--- config.mk ---
export PLATFORM = asap7
export DESIGN_NAME = uart_rx_fifo
export DESIGN_NICKNAME = d
export VERILOG_FILES = /design/src/rtl/uart_pkg.sv /design/src/rtl/uart_fifo_mem.sv /design/src/rtl/uart_rx_fifo.sv
export SDC_FILE = /design/constraint.sdc
export NUM_CORES = 1
export LEC_CHECK = 0
export BUFFER_PORTS_ARGS = -buffer_cell BUFx4_ASAP7_75t_R
export CAP_MARGIN = 10
export CORE_ASPECT_RATIO = 1.1
export CORE_UTILIZATION = 35
export CORNER = TC
export CTS_BUF_LIST = BUFx16f_ASAP7_75t_R
export DETAILED_ROUTE_END_ITERATION = 8
export PLACE_DENSITY = 0.48
export SYNTH_ARGS = -nofsm -noshare
export SYNTH_HDL_FRONTEND = slang
export SYNTH_SLANG_ARGS = --single-unit
--- constraint.sdc ---
# times in ps, capacitances in fF
create_clock -name clk_i -period 933 [get_ports clk_i]
set_input_delay 186.6 -clock clk_i [delete_from_list [all_inputs] [get_ports clk_i]]
set_output_delay 186.6 -clock clk_i [all_outputs]
set_load 0.5 [all_outputs]
--- src/rtl/uart_pkg.sv ---
`default_nettype none
// ============================================================================
// uart_pkg : UART data width and bit/character timing shared by the rx path
// Revision : 1.0
// ============================================================================
package uart_pkg;
  localparam int UART_DATA_W            = 8;
  localparam int CLKS_PER_BIT           = 10;
  localparam int CHAR_CLKS              = 10 * CLKS_PER_BIT;
  localparam int DEFAULT_TIMEOUT_CYCLES = 4 * CHAR_CLKS;
endpackage
`default_nettype wire

--- src/rtl/uart_fifo_mem.sv ---
`default_nettype none
// ============================================================================
// uart_fifo_mem : DEPTH x DATA_W register array, one write port, async read
// Revision      : 1.0
// ============================================================================
module uart_fifo_mem
  import uart_pkg::*;
#(
  parameter int DEPTH  = 16,
  parameter int DATA_W = UART_DATA_W
) (
  input  logic                     clk_i,
  input  logic                     rstn_i,
  input  logic                     we_i,
  input  logic [$clog2(DEPTH)-1:0] waddr_i,
  input  logic [DATA_W-1:0]        wdata_i,
  input  logic [$clog2(DEPTH)-1:0] raddr_i,
  output logic [DATA_W-1:0]        rdata_o
);

  logic [DATA_W-1:0] r_mem [DEPTH];

  // Entries are reset so the head byte reads 0 out of reset.
  always_ff @(posedge clk_i or negedge rstn_i) begin
    if (!rstn_i) begin
      for (int i = 0; i < DEPTH; i++) r_mem[i] <= '0;
    end else if (we_i) begin
      r_mem[waddr_i] <= wdata_i;
    end
  end

  assign rdata_o = r_mem[raddr_i];

endmodule
`default_nettype wire

--- src/rtl/uart_rx_fifo.sv ---
`default_nettype none
// ============================================================================
// uart_rx_fifo : FWFT byte buffer behind uart_rx with level, overrun, timeout
// Revision     : 1.0
// ============================================================================
module uart_rx_fifo
  import uart_pkg::*;
#(
  parameter int DEPTH          = 16,
  parameter int DATA_W         = UART_DATA_W,
  parameter int AF_THRESH      = 12,
  parameter int TIMEOUT_CYCLES = DEFAULT_TIMEOUT_CYCLES
) (
  input  logic                   clk_i,
  input  logic                   rstn_i,
  input  logic [DATA_W-1:0]      rx_data_i,
  input  logic                   rx_done_tick_i,
  input  logic                   rx_active_i,
  output logic [DATA_W-1:0]      m_data_o,
  output logic                   m_valid_o,
  input  logic                   m_ready_i,
  input  logic                   flush_i,
  input  logic                   clr_ovr_i,
  output logic [$clog2(DEPTH):0] level_o,
  output logic                   almost_full_o,
  output logic                   overrun_o,
  output logic                   rx_timeout_o
);

  localparam int c_AW = $clog2(DEPTH);
  localparam int c_LW = c_AW + 1;
  localparam int c_TW = $clog2(TIMEOUT_CYCLES + 1);
  localparam logic [c_LW-1:0] c_FULL   = c_LW'(DEPTH);
  localparam logic [c_LW-1:0] c_AF     = c_LW'(AF_THRESH);
  localparam logic [c_TW-1:0] c_TO_MAX = c_TW'(TIMEOUT_CYCLES);

  logic [c_AW-1:0] r_wr_ptr;
  logic [c_AW-1:0] r_rd_ptr;
  logic [c_LW-1:0] r_level;
  logic            r_overrun;
  logic [c_TW-1:0] r_idle_cnt;

  logic w_empty;
  logic w_full;
  logic w_pop;
  logic w_push;
  logic w_drop;
  logic w_idle_clr;

  assign w_empty = (r_level == '0);
  assign w_full  = (r_level == c_FULL);
  // A pop frees the slot the same-cycle push writes into, so full+pop still accepts.
  assign w_pop      = m_ready_i && !w_empty && !flush_i;
  assign w_push     = rx_done_tick_i && (!w_full || w_pop) && !flush_i;
  assign w_drop     = rx_done_tick_i && !w_push && !flush_i;
  assign w_idle_clr = w_push || w_pop || rx_active_i || w_empty || flush_i;

  always_ff @(posedge clk_i or negedge rstn_i) begin
    if (!rstn_i) begin
      r_wr_ptr   <= '0;
      r_rd_ptr   <= '0;
      r_level    <= '0;
      r_overrun  <= 1'b0;
      r_idle_cnt <= '0;
    end else if (flush_i) begin
      r_wr_ptr   <= '0;
      r_rd_ptr   <= '0;
      r_level    <= '0;
      r_overrun  <= 1'b0;
      r_idle_cnt <= '0;
    end else begin
      if (w_push) r_wr_ptr <= r_wr_ptr + 1'b1;
      if (w_pop)  r_rd_ptr <= r_rd_ptr + 1'b1;
      if (w_push && !w_pop)      r_level <= r_level + 1'b1;
      else if (w_pop && !w_push) r_level <= r_level - 1'b1;
      // A drop in the clearing cycle keeps the flag set.
      if (w_drop)         r_overrun <= 1'b1;
      else if (clr_ovr_i) r_overrun <= 1'b0;
      if (w_idle_clr)                 r_idle_cnt <= '0;
      else if (r_idle_cnt != c_TO_MAX) r_idle_cnt <= r_idle_cnt + 1'b1;
    end
  end

  uart_fifo_mem #(
    .DEPTH  (DEPTH),
    .DATA_W (DATA_W)
  ) u_mem (
    .clk_i   (clk_i),
    .rstn_i  (rstn_i),
    .we_i    (w_push),
    .waddr_i (r_wr_ptr),
    .wdata_i (rx_data_i),
    .raddr_i (r_rd_ptr),
    .rdata_o (m_data_o)
  );

  assign m_valid_o     = !w_empty;
  assign level_o       = r_level;
  assign almost_full_o = (r_level >= c_AF);
  assign overrun_o     = r_overrun;
  assign rx_timeout_o  = (r_idle_cnt == c_TO_MAX);

endmodule
`default_nettype wire

# Yosys cells after proc, flatten, opt, wreduce, memory -nomap -nowiden
# Index checks and enable logic that the tools add are counted.
dict set report totals {
  register_bits 151
  in_bits 15
  output_inout_bits 17
  elab_cells 79
}
dict set report op_classes {
  n_addsub 5
  magnitude_cmp 4
  n_eq_ne 3
  n_mux 19
  n_bitwise 2
  reduce_logical 25
}
# cell count
set ops {}
lappend ops {{bitwise mux 128 bit} 1}
lappend ops {{binary-select mux 8 bit (select 4 bit)} 1}
lappend ops {{demux 8 bit (select 4 bit)} 1}
lappend ops {{two-way mux 9 bit} 3}
lappend ops {{two-way mux 8 bit} 3}
lappend ops {{two-way mux 4 bit} 4}
lappend ops {{two-way mux 5 bit} 3}
lappend ops {{greater-or-equal comparator 5 bit (second input constant)} 2}
lappend ops {{NOT 4 -> 5 bit} 2}
lappend ops {{adder 9 x 1 -> 9 bit (second input constant)} 1}
lappend ops {{== test 9 bit (second input constant)} 1}
lappend ops {{logical AND 1 bit} 9}
lappend ops {{!= test 9 bit (second input constant)} 1}
lappend ops {{nonzero test 3 bit} 3}
lappend ops {{adder 4 x 1 -> 4 bit (second input constant)} 2}
lappend ops {{adder 5 x 1 -> 5 bit (second input constant)} 1}
lappend ops {{== test 5 bit (second input constant)} 1}
lappend ops {{greater-or-equal comparator 5 x 4 -> 1 bit (second input constant)} 1}
lappend ops {{zero test 1 bit} 5}
lappend ops {{zero test 5 bit} 1}
lappend ops {{logical OR 1 bit} 5}
lappend ops {{< comparator 5 x 1 -> 1 bit (second input constant)} 1}
lappend ops {{subtractor 5 x 1 -> 5 bit (second input constant)} 1}
lappend ops {{nonzero test 2 bit} 2}
lappend ops {{two-way mux 1 bit} 3}

# Longest topological paths before layout
# Gate-level depths: netlist of run 1.
dict set report depth {
  word_depth 13
  mapped_depth 10
  ltp_nobuf 8
}

# By module
# A second synthesis of run 1 with hierarchy kept.
dict set report hier_totals {
  hier_cells 839
  area_unflattened_um2 122.151
}
# mod n_inst cells_per_inst area_per_inst_um2 seq_area_each_um2
set by_module_without_submodules {}
lappend by_module_without_submodules {uart_fifo_mem 1 695 102.235 48.522}
lappend by_module_without_submodules {uart_rx_fifo 1 144 19.916 8.719}

# Worst setup path after synthesis of run 1
# OpenSTA, ideal clock, no wires.
dict set report synth_path {
  kind {input-to-reg}
  from {input port flush_i}
  to {register r_level[3], in the netlist level_o[3]}
  setup_time_ps 21.4
  arrival_ps 462.6
  required_time_ps 911.6
  slack_ps 449.0
  path_stages 8
  path_buffers 1
  cell_sequence {BUFx2 -> OR4x2 -> AND2x4 -> FAx1 -> FAx1 -> NAND3x1 -> AND5x1 -> AO221x1}
}
dict set report synth_via {
  elab_chain_cells 8
  word_cells_on_any_way 12
  classes_between {2 x mux; 10 x reduce/logical}
}
# element line
set synth_rtl {}
lappend synth_rtl {{from (decl)} uart_rx_fifo.sv:22} ;# input logic flush_i,
lappend synth_rtl {{zero test 1 bit} {uart_rx_fifo.sv:53, uart_rx_fifo.sv:54}}
lappend synth_rtl {{logical AND 1 bit} uart_rx_fifo.sv:53} ;# assign w_pop = m_ready_i && !w_empty && !flush_i;
lappend synth_rtl {{logical OR 1 bit} uart_rx_fifo.sv:54} ;# assign w_push = rx_done_tick_i && (!w_full || w_pop) && !flush_i;
lappend synth_rtl {{logical AND 1 bit (2 in a row)} uart_rx_fifo.sv:54}
lappend synth_rtl {{logical AND 1 bit or zero test 1 bit (tied branches)} {uart_rx_fifo.sv:74, uart_rx_fifo.sv:75}}
lappend synth_rtl {{two-way mux 5 bit or logical AND 1 bit (tied branches)} {uart_rx_fifo.sv:74, uart_rx_fifo.sv:75}}
lappend synth_rtl {{two-way mux 5 bit or nonzero test 3 bit (tied branches)} -}
lappend synth_rtl {{to (signal assigned)} uart_rx_fifo.sv:74} ;# if (w_push && !w_pop) r_level <= r_level + 1'b1;
lappend synth_rtl {{to (signal assigned)} uart_rx_fifo.sv:75} ;# else if (w_pop && !w_push) r_level <= r_level - 1'b1;
lappend synth_rtl {{to (decl)} uart_rx_fifo.sv:39} ;# logic [c_LW-1:0] r_level;
# Several ways; a longest one is shown, not always the timed one.
# A chain may end at the register's enable or synchronous reset.

# Worst setup path after layout of run 1
dict set report layout_path {
  from {register r_rd_ptr[0]}
  to {output port m_data_o[7]}
}
dict set report layout_via {
  elab_chain_cells 4
}
# element line
set layout_rtl {}
lappend layout_rtl {{from (decl)} uart_rx_fifo.sv:38} ;# logic [c_AW-1:0] r_rd_ptr;
lappend layout_rtl {{from (signal assigned)} uart_rx_fifo.sv:73} ;# if (w_pop) r_rd_ptr <= r_rd_ptr + 1'b1;
lappend layout_rtl {{NOT 4 -> 5 bit (not written as such)} uart_fifo_mem.sv:32} ;# assign rdata_o = r_mem[raddr_i];
lappend layout_rtl {{binary-select mux 8 bit (select 4 bit)} uart_fifo_mem.sv:32}
lappend layout_rtl {{two-way mux 8 bit (not written as such) (2 in a row)} uart_fifo_mem.sv:32}
lappend layout_rtl {{to (decl)} uart_rx_fifo.sv:19} ;# output logic [DATA_W-1:0] m_data_o,
# No other way between the ends. The select of a mux whose other input is x is not followed.

==> metrics.yaml, run 1 <==
cells_and_area:
  drive_gt1_share_pct: 29.7
  finalNetCount: 1012
  insertedDiodeCount: 0
  syn_to_final_growth_pct: 11.0
  fin_util_pct: 39.3
place:
  port_buffers: 31
  place.gp.congestion: 0.542
  place_hpwl_mm: 1.69
  pre_cts_ws_ps: 383
synth:
  synth_cells: 862
  synth_flop_cell: "DFFASRHQNx1"
  ys_ff_latch: 151
  synth.avg_cell_area_um2: 0.142
  yosys_warnings: 1
  yosys.cell_count.top_type: "NAND2x1"
  ys_top_cells_by_count: "194 x NAND2x1, 151 x DFFASRHQNx1, 139 x OA21x2, 77 x INVx1, 60 x OA211x2"
  synthTopCellsByArea: "DFFASRHQNx1 47%, NAND2x1 14%, OA21x2 12%"
  synth_top_area_share_pct: 46.6
  yosysUniqueCellTypes: 36
  synthArstFlopShare_pct: 100
  ys_seq_area_share_pct: 46.6
  netlist_area_um2: 123
  yosysTopAreaCell: "DFFASRHQNx1"
sta:
  slew_headroom_pct: 39.5
  max_freq_ghz: 1.61
  fin_crit_sh_pct: 66.5
  slew_violations: 0
  rsz0062_at_grt: "no"
  hold_viol: 0
  finalSetupTns_ps: 0
  fin_skew_ps: 5.85
  setup_ws_ps: 312
  fin_hold_ws_ps: 69.0
  fin_crit_ps: 621
  worst_pin_slew_ps: 194
  setup_violations: 0
cts:
  root_buffer: "BUFx16f"
  clkSinkCount: 151
  ctsHtreeMaxLevel: 4
  path_clk_slew_ps: 13
  cts_buffer_depth: 2
  hold_buffers: 0
  cts_buffers: 17
  post_cts.repair.setup_buffers: 0
  cts_resized: 0
  insertion_delay_ps: 61
  cts_tree: "built"
routing:
  wl_per_cell_um: 2.43
  drt_first_pass_iters: 4
  num_vias: 8202
  drt_iter0_markers: 162
  drc: 0
  viasPerCell: 7.14
  ant_nets: 0
  totalWireLength_mm: 2.79
floorplanning:
  die_w_um: 19.9
  initial_core_util_pct: 35.4
  core_area_um2: 346
  die_h_um: 21.6
  rows: 72
  io_pins: 32
  dieArea_um2: 430
power:
  p_leak_nw: 103
  ir_worst_vdd_uv: 1680
  total_power_uw: 667
  p_per_area_nw_per_um2: 4890
flow_run:
  max_cap_violations: 0
global_route:
  grt_max_degree: 101
  grt_pass1_vias: 7140
  track_usage_pct: 8.11
  grt_overflow_total: 0
  grt_pass1_wl_mm: 4.20
critical_path:
  critPathKind: "flop to primary output"
  timing.rr.start: "level_o[2]"
  critPathLaunch: "r_rd_ptr[0]"
  start_kind: "flop"
  cp_max_fo: 83
  worstSetupEndpointType: "primary output"
  critical_path_required_ps: 746
  arrival_ps: 434
run_status:
  outcome: "finished clean"
hold_path:
  hold_path.class: "flop to flop"
  hold_start: "u_mem.r_mem[109]"
-- cell type report --
class                           count  area, um^2
Inverter                           79        3.48
Timing Repair Buffer               36        4.07
Fill cell                        1774         210
Clock inverter                     11       0.612
Sequential cell                   151        57.2
Clock buffer                       17        5.45
Tap cell                          144        4.20
Tie cell                          151        6.60
Multi-Input combinational cell    559        54.6
-- logic make-up (layout without fill, tap and decap cells) --
family,count (synthesis),in the layout,share of synthesized area (%)
flip-flops,151,151,46.6
XOR/XNOR,4,4,0.523
other,1,151,0.0356
AND/OR/NAND/NOR,304,304,22.2
AO/OA/AOI/OAI,249,249,21.4
buffers and inverters,151,143,8.85
adder cells (fa/ha/maj),2,2,0.333
-- critical path: stages (launching register included) --
cell and delay, ps:
DFFASRHQNx1 93, BUFx6f 61, NAND2x1 17, OA211x2 43, OR3x1 30, OA211x2 39
AO21x1 27, BUFx4 27
-- path summary, 6_finish.rpt --
| path | depth (start not counted) | to | slack, ps |
|---|---|---|---|
| max | 7 | m_data_o[7] | 312 |
| max in group asynchronous | 3 | level_o[0] | 614 |
| max reg2reg | 8 | level_o[3] | 517 |
| min in group asynchronous | 1 | u_mem.r_mem[126] | 140 |
| min reg2reg | 2 | u_mem.r_mem[109] | 69 |
| min | 2 | u_mem.r_mem[109] | 69 |
-- layer usage --
layer | track usage (%) | up-vias | wire [um]
M1 | - | 2977 | -
M2 | 20.1 | 4883 | 1250
M3 | 16.1 | 299 | 1380
M4 | 1.53 | 43 | 118
M5 | 1.95 | 0 | 49
M6 | 0 | 0 | 0
M7 | 0 | - | 0
-- power by group --
group / internal (mW) / total, mW / switching [mW]
registers: 0.212 / 0.240 / 0.0288
clock network: 0.127 / 0.208 / 0.0811
logic: 0.121 / 0.218 / 0.0976
total: 0.459 / 0.667 / 0.207
-- cells in the final DEF (no fill, tap or decap), types with 17 or more instances in the layout --
cell type and n:
NAND2x1 194, DFFASRHQNx1 151, TIEHIx1 151, OA21x2 139
INVx1 80, OA211x2 60, OR3x1 38, AO21x1 31
BUFx4 31, AND3x1 20, BUFx16f 17
-- sequential cells by signal, summed over array words and instances, names as in the netlist --
register	flops
u_mem.r_mem	128
r_idle_cnt	9
level_o	5
r_rd_ptr	4
r_wr_ptr	4
overrun_o	1
-- stage by stage --
stage / cells / instance area, um^2
after floorplan: 1012 / 129
after global placement: 1119 / 130
after detailed placement: 1119 / 130
after CTS: 1147 / 136
after global routing: 1148 / 136
final: 1148 / 136
Note: power is estimated with default switching activity, not from simulation.
==> inputs of run 2 (changes only) <==
ABC_AREA = 1   (was unset)
clock period = 595 ps   (was 933 ps; I/O delays follow)
==> run 2 against run 1 <==
Critical path depth grew 2. Hold slack worse by 12 ps. Power is 50% higher. Die area increased by 4.7%. Sequential power increased by 26%. Sequential cell count unchanged. Final cell count is 6.7% higher. Combinational power rose by 62%. Non-clock buffer count grew 11. Largest cell class is now multi-input gates. Highest routed layer unchanged.
==> metrics.yaml, run 2 <==
sta:
  fin_skew_ps: 6.83  # +0.973 ps
  rsz0062_at_grt: "no"
  slew_headroom_pct: 31.8  # -7.7 points
  max_freq_ghz: 1.92
  setup_violations: 0  # unchanged
  fin_crit_ps: 521
  slew_violations: 0  # unchanged
  finalSetupTns_ps: 0  # unchanged
  fin_crit_sh_pct: 87.6
  worst_pin_slew_ps: 218  # +24.7 ps
  hold_viol: 0  # unchanged
routing:
  wl_per_cell_um: 2.50  # +2.7%
  drc: 0  # unchanged
  drt_first_pass_iters: 4  # unchanged
  ant_nets: 0  # unchanged
  drt_iter0_markers: 201  # +24%
  totalWireLength_mm: 3.06  # +9.6%
  num_vias: 8505  # +3.7%
  viasPerCell: 6.94  # -2.8%
cts:
  clkSinkCount: 151  # unchanged
  cts_tree: "built"
  cts_buffer_depth: 2  # unchanged
  root_buffer: "BUFx16f"
  cts_resized: 0  # unchanged
  insertion_delay_ps: 62  # about the same
  hold_buffers: 0  # unchanged
  ctsHtreeMaxLevel: 4  # unchanged
  post_cts.repair.setup_buffers: 0  # unchanged
  path_clk_slew_ps: 12  # about the same
  cts_buffers: 17  # unchanged
floorplanning:
  die_h_um: 22.1  # +2.3%
  io_pins: 32  # unchanged
  core_area_um2: 365  # +5.3%
  dieArea_um2: 450  # +4.7%
  rows: 74  # +2.8%
  initial_core_util_pct: 35.4  # about the same
  die_w_um: 20.3  # +2.3%
synth:
  synthXorXnorAreaFrac_pct: 0.621  # +0.098 points
  synth_comb_area_leader: "compound AO/OA/AOI/OAI gates"
  yosys.cell_count.top_type: "OAI21x1"
  synthTopCellsByArea: "DFFASRHQNx1 44%, OAI21x1 19%, AOI21x1 5.4%"
  ys_seq_area_share_pct: 44.3  # -2.3 points
  ys_top_cells_by_count: "215 x OAI21x1, 151 x DFFASRHQNx1, 143 x INVx1, 72 x AO21x1, 64 x NOR2x1"
  synth_compound_area_share_pct: 32.9  # +12 points
  ys_ff_latch: 151  # unchanged
  synth_top_area_share_pct: 44.3  # -2.3 points
  yosys_warnings: 1  # unchanged
  yosys.area_share.simple_pct: 11.6  # -11 points
  synth_flop_cell: "DFFASRHQNx1"
  netlist_area_um2: 129  # +5.2%
  synth_cells: 915  # +6.1%
  yosysTopAreaCell: "DFFASRHQNx1"
  synth.avg_cell_area_um2: 0.141  # -0.91%
  yosysUniqueCellTypes: 31  # -14%
  synthArstFlopShare_pct: 100  # unchanged
  synth_fa_ha_area_share_pct: 0.316  # -0.016 points
critical_path:
  critPathSlowestCell: "DFFASRHQNx1"
  arrival_ps: 402  # -32 ps
  critPathKind: "flop to primary output"
  worstSetupEndpointType: "primary output"
  critical_path_required_ps: 476  # -270 ps
  cp_max_fo: 23  # -72%
  start_kind: "flop"
  crit_path_max_incr_delay_ps: 65  # -28 ps
  crit_chain: "BUFx3 -> NOR2x1 -> INVx1 -> NOR2x1 -> OR3x1 -> OAI21x1 -> AO21x1 -> OAI21x1 -> BUFx4"
power:
  pwr-share-clk_pct: 34.4  # +3.2 points
  p_per_area_nw_per_um2: 6910  # +41%
  p_switching_uw: 375  # +81%
  p_leak_nw: 102  # -0.38%
  seqPwrFrac_pct: 30.2  # -5.9 points
  comb_power_share_pct: 35.4  # +2.6 points
  switching_share_pct: 37.5  # +6.3 points
  ir_worst_vdd_uv: 3390  # +100%
  intPower_uw: 626  # +36%
cells_and_area:
  most-common-layout-cells: "215 x OAI21x1, 151 x DFFASRHQNx1, 151 x TIEHIx1"
  largest_register: "u_mem.r_mem"
  drive_gt1_share_pct: 12.6  # -17 points
  insertedDiodeCount: 0  # unchanged
  finalNetCount: 1081  # +6.8%
  stdcell_area_um2: 145  # +6.2%
  syn_to_final_growth_pct: 12.1
  final_common_cell: "OAI21x1"
  largest_reg_flops: 128  # unchanged
run_status:
  outcome: "finished clean"
global_route:
  grt_pass1_wl_mm: 4.64  # +10%
  track_usage_pct: 8.60  # +0.49 points
  grt_pass1_vias: 7606  # +6.5%
  grt_max_degree: 90  # -11%
  grt_overflow_total: 0  # unchanged
place:
  dpl_cell_area_um2: 138  # +6.5%
  place_hpwl_mm: 2.02  # +19%
  port_buffers: 31  # unchanged
  place.gp.congestion: 0.563  # +3.7%
hold_path:
  hold_path.class: "flop to flop"
flow_run:
  max_cap_violations: 0  # unchanged
## run 2: path summary, 6_finish.rpt
kind,start,to,slack [ps],cells after the start
min in group asynchronous,rstn_i,r_idle_cnt[4],76,1
worst max register to register,level_o[2],u_mem.r_mem[102],157,8
worst min-delay path,u_mem.r_mem[90],u_mem.r_mem[90],57,1
worst max-delay path,r_rd_ptr[0],m_data_o[0],74,9
worst min register to register,u_mem.r_mem[90],u_mem.r_mem[90],57,1
max in group asynchronous,rstn_i,u_mem.r_mem[67],360,2
## run 2: final cells by class
class / instances / area [um^2]
clock inverters: 15 / 1.09
clock buffers: 17 / 5.45
multi-input cells: 548 / 58.7
inverters: 148 / 6.63
well taps: 148 / 4.32
fillers: 1851 / 220
tie cells: 151 / 6.60
repair buffers: 47 / 4.74
flip-flops and latches: 151 / 57.2
## run 2: cells by family (layout without fill, tap and decap cells)
logic type | after synthesis | after routing
AO/OA/AOI/OAI | 385 | 385
buffers and inverters | 215 | 227
AND/OR/NAND/NOR | 156 | 156
flip-flops | 151 | 151
XOR/XNOR | 5 | 5
adder cells (fa/ha/maj) | 2 | 2
other | 1 | 151
## run 2: metrics by stage
stage          instances  hold slack [ps]  setup WS, ps  utilization [%]  power [mW]
4_1_cts             1225             57.0          65.4             39.7        1.01
2_1_floorplan       1065             55.0           154                -       0.583
3_3_place_gp        1193             56.8           118             37.9       0.665
3_5_place_dp        1193             57.3           115             37.9       0.665
5_1_grt             1225             59.2          54.3             39.7        1.04
6_report            1225             56.8          73.7             39.7        1.00
## run 2: worst max-delay path: cells and delay by family, from the launching register on
| family | cells | cell delay [ps] |
|---|---|---|
| compound gates | 3 | 50 |
| buf+inv | 3 | 139 |
| flops | 1 | 65 |
| simple gates | 3 | 83 |
## run 2: layer usage
| metal | vias to the layer above | global-route usage [%] | wire, um |
|---|---|---|---|
| M7 | - | 0 | 0 |
| M6 | 0 | 0 | 0 |
| M5 | 0 | 2.00 | 53 |
| M4 | 37 | 1.81 | 159 |
| M3 | 319 | 17.5 | 1560 |
| M2 | 5011 | 20.6 | 1290 |
| M1 | 3138 | - | - |
## run 2: power groups by stage
stage,sequential (mW),clock [mW],combinational (mW)
floorplan,0.303,0,0.280
global placement,0.307,0,0.358
detailed placement,0.307,0,0.358
CTS,0.303,0.349,0.358
global route,0.305,0.359,0.376
finish,0.303,0.344,0.354
==> inputs of run 3 (changes only) <==
CORE_MARGIN = 0.5   (was unset)
CORE_UTILIZATION = 30   (was 35)
PLACE_DENSITY = 0.43   (was 0.48)
==> run 3 against run 2 <==
Die area increased by 5.1%. Largest cell class unchanged. Setup slack got worse by 6.5 ps. Sequential cell count stayed put. Routed wire length is 6.6% higher. Clock-buffer cell count unchanged. Core utilization decreased by 5.6 points. Highest routed layer unchanged. Clock power about the same. Register-to-register slack improved by 8 ps. Via count up 1.1%. Non-clock buffer count rose by 1. Final cell count grew 1.1%. Critical path depth fell by 1.
==> metrics.yaml, run 3 (synthesis gave the netlist of run 2 again) <==
power:
  p_leak_nw: 103  # +0.28%
  pwr-share-clk_pct: 34.5  # about the same
  p_switching_uw: 376  # +0.23%
  total_power_mw: 1.00  # +0.17%
  p_per_area_nw_per_um2: 6900  # -0.17%
  seqPwrFrac_pct: 30.4  # +0.2 points
  ir_worst_vdd_uv: 2260  # -33%
  intPower_uw: 627  # +0.13%
  comb_power_share_pct: 35.1  # -0.3 points
  switching_share_pct: 37.5  # about the same
place:
  place.gp.congestion: 0.530  # -5.8%
  port_buffers: 31  # unchanged
  place_hpwl_mm: 2.16  # +7.0%
global_route:
  grt_pass1_wl_mm: 4.85  # +4.7%
  grt_max_degree: 82  # -8.9%
  track_usage_pct: 8.81  # +0.21 points
  grt_pass1_vias: 7676  # +0.92%
  grt_overflow_total: 0  # unchanged
cts:
  cts_buffers: 17  # unchanged
  root_buffer: "BUFx16f"
  hold_buffers: 0  # unchanged
  clkSinkCount: 151  # unchanged
  path_clk_slew_ps: 12  # about the same
  cts_buffer_depth: 2  # unchanged
  post_cts.repair.setup_buffers: 0  # unchanged
  ctsHtreeMaxLevel: 4  # unchanged
  cts_tree: "built"
  insertion_delay_ps: 64  # +2 ps
  cts_resized: 0  # unchanged
critical_path:
  start_kind: "flop"
  cp_max_fo: 25  # +8.7%
  crit_path_max_incr_delay_ps: 92  # +27 ps
  critPathSlowestCell: "DFFASRHQNx1"
  arrival_ps: 409  # +6 ps
  worstSetupEndpointType: "primary output"
  rrSetupSlack_ps: 165  # +8 ps
  critical_path_required_ps: 476  # about the same
  critPathKind: "flop to primary output"
  crit_chain: "INVx1 -> BUFx10 -> AO21x1 -> OA21x2 -> AOI21x1 -> NOR2x1 -> OAI21x1 -> BUFx4"
cells_and_area:
  most-common-layout-cells: "215 x OAI21x1, 151 x DFFASRHQNx1, 151 x TIEHIx1"
  largest_register: "u_mem.r_mem"
  insertedDiodeCount: 0  # unchanged
  final_common_cell: "OAI21x1"
  largest_reg_flops: 128  # unchanged
  syn_to_final_growth_pct: 12.5
  finalNetCount: 1082  # +0.093%
  drive_gt1_share_pct: 12.7  # +0.081 points
routing:
  wl_per_cell_um: 2.64  # +5.5%
  totalWireLength_mm: 3.27  # +6.6%
  ant_nets: 0  # unchanged
  drt_iter0_markers: 97  # -52%
  drt_first_pass_iters: 4  # unchanged
  num_vias: 8600  # +1.1%
  drc: 0  # unchanged
  viasPerCell: 6.95  # about the same
sta:
  fin_skew_ps: 6.99  # +0.157 ps
  slew_headroom_pct: 22.0  # -9.8 points
  max_freq_ghz: 1.89  # -1.2%
  slew_violations: 0  # unchanged
  hold_viol: 0  # unchanged
  worst_pin_slew_ps: 250  # +31.2 ps
  fin_crit_ps: 528  # +6.46 ps
  fin_crit_sh_pct: 88.7  # +1.1 points
  rsz0062_at_grt: "no"
  setup_violations: 0  # unchanged
  finalSetupTns_ps: 0  # unchanged
floorplanning:
  rows: 80  # +8.1%
  core_area_um2: 426  # +17%
  initial_core_util_pct: 30.3  # -5.1 points
  io_pins: 32  # unchanged
  dieArea_um2: 473  # +5.1%
  die_w_um: 20.8  # +2.3%
  die_h_um: 22.8  # +2.8%
run_status:
  outcome: "finished clean"
flow_run:
  max_cap_violations: 0  # unchanged
hold_path:
  hold_path.class: "flop to flop"
==> run 3: cell count changes in the layout (fill, tap and decap cells not counted) <==
cell    previous run  this run
BUFx6f             1         2
INVx4              5         4
INVx3              6         7
==> run 3: per-stage QoR <==
stage	cells	hold slack [ps]	setup slack (ps)	utilization, %	cell area [um^2]
global placement	1206	58.4	114	32.6	139
CTS	1238	57.7	61.2	34.1	145
floorplan	1065	55.0	154	-	136
finish	1238	58.1	67.2	34.1	145
global route	1238	59.1	43.2	34.1	145
detailed placement	1206	57.9	114	32.6	139
==> run 3: worst paths after layout <==
check	start	cells after the start	to
hold / removal	u_mem.r_mem[89]	1	u_mem.r_mem[89]
setup reg to reg	level_o[2]	11	level_o[3]
min in group asynchronous	rstn_i	1	r_idle_cnt[2]
setup / recovery	r_rd_ptr[0]	8	m_data_o[1]
hold reg to reg	u_mem.r_mem[89]	1	u_mem.r_mem[89]
max in group asynchronous	rstn_i	2	u_mem.r_mem[38]
==> run 3: area by class of cell <==
cell class | instances | area, um^2
fillers | 2068 | 280
clock inverters | 15 | 1.08
tie cells | 151 | 6.60
repair buffers | 48 | 4.88
multi-input cells | 548 | 58.7
clock buffers | 17 | 5.45
well taps | 160 | 4.67
inverters | 148 | 6.63
flip-flops and latches | 151 | 57.2
==> run 3: worst max-delay path: cells and delay by family, from the launching register on <==
| family | cells | cell delay (ps) |
|---|---|---|
| AO/OA/AOI/OAI | 4 | 79 |
| buffers and inverters | 3 | 145 |
| flip-flops | 1 | 92 |
| AND/OR/NAND/NOR | 1 | 19 |
==> run 3: routing by layer <==
| metal | vias to the layer above | routed length [um] | global-route usage, % | part of all wire (%) |
|---|---|---|---|---|
| M7 | - | 0 | 0 | 0 |
| M6 | 0 | 0 | 0 | 0 |
| M5 | 0 | 48 | 1.86 | 1.5 |
| M4 | 43 | 172 | 2.53 | 5.3 |
| M3 | 310 | 1650 | 17.6 | 50 |
| M2 | 5107 | 1400 | 21.1 | 43 |
| M1 | 3140 | - | - | - |
==> run 3: power by group through the flow <==
stage | Sequential (mW) | Combinational [mW] | Clock (mW)
floorplan | 0.303 | 0.280 | 0
global placement | 0.310 | 0.355 | 0
detailed placement | 0.310 | 0.356 | 0
CTS | 0.306 | 0.356 | 0.352
global route | 0.308 | 0.374 | 0.364
finish | 0.305 | 0.352 | 0.345
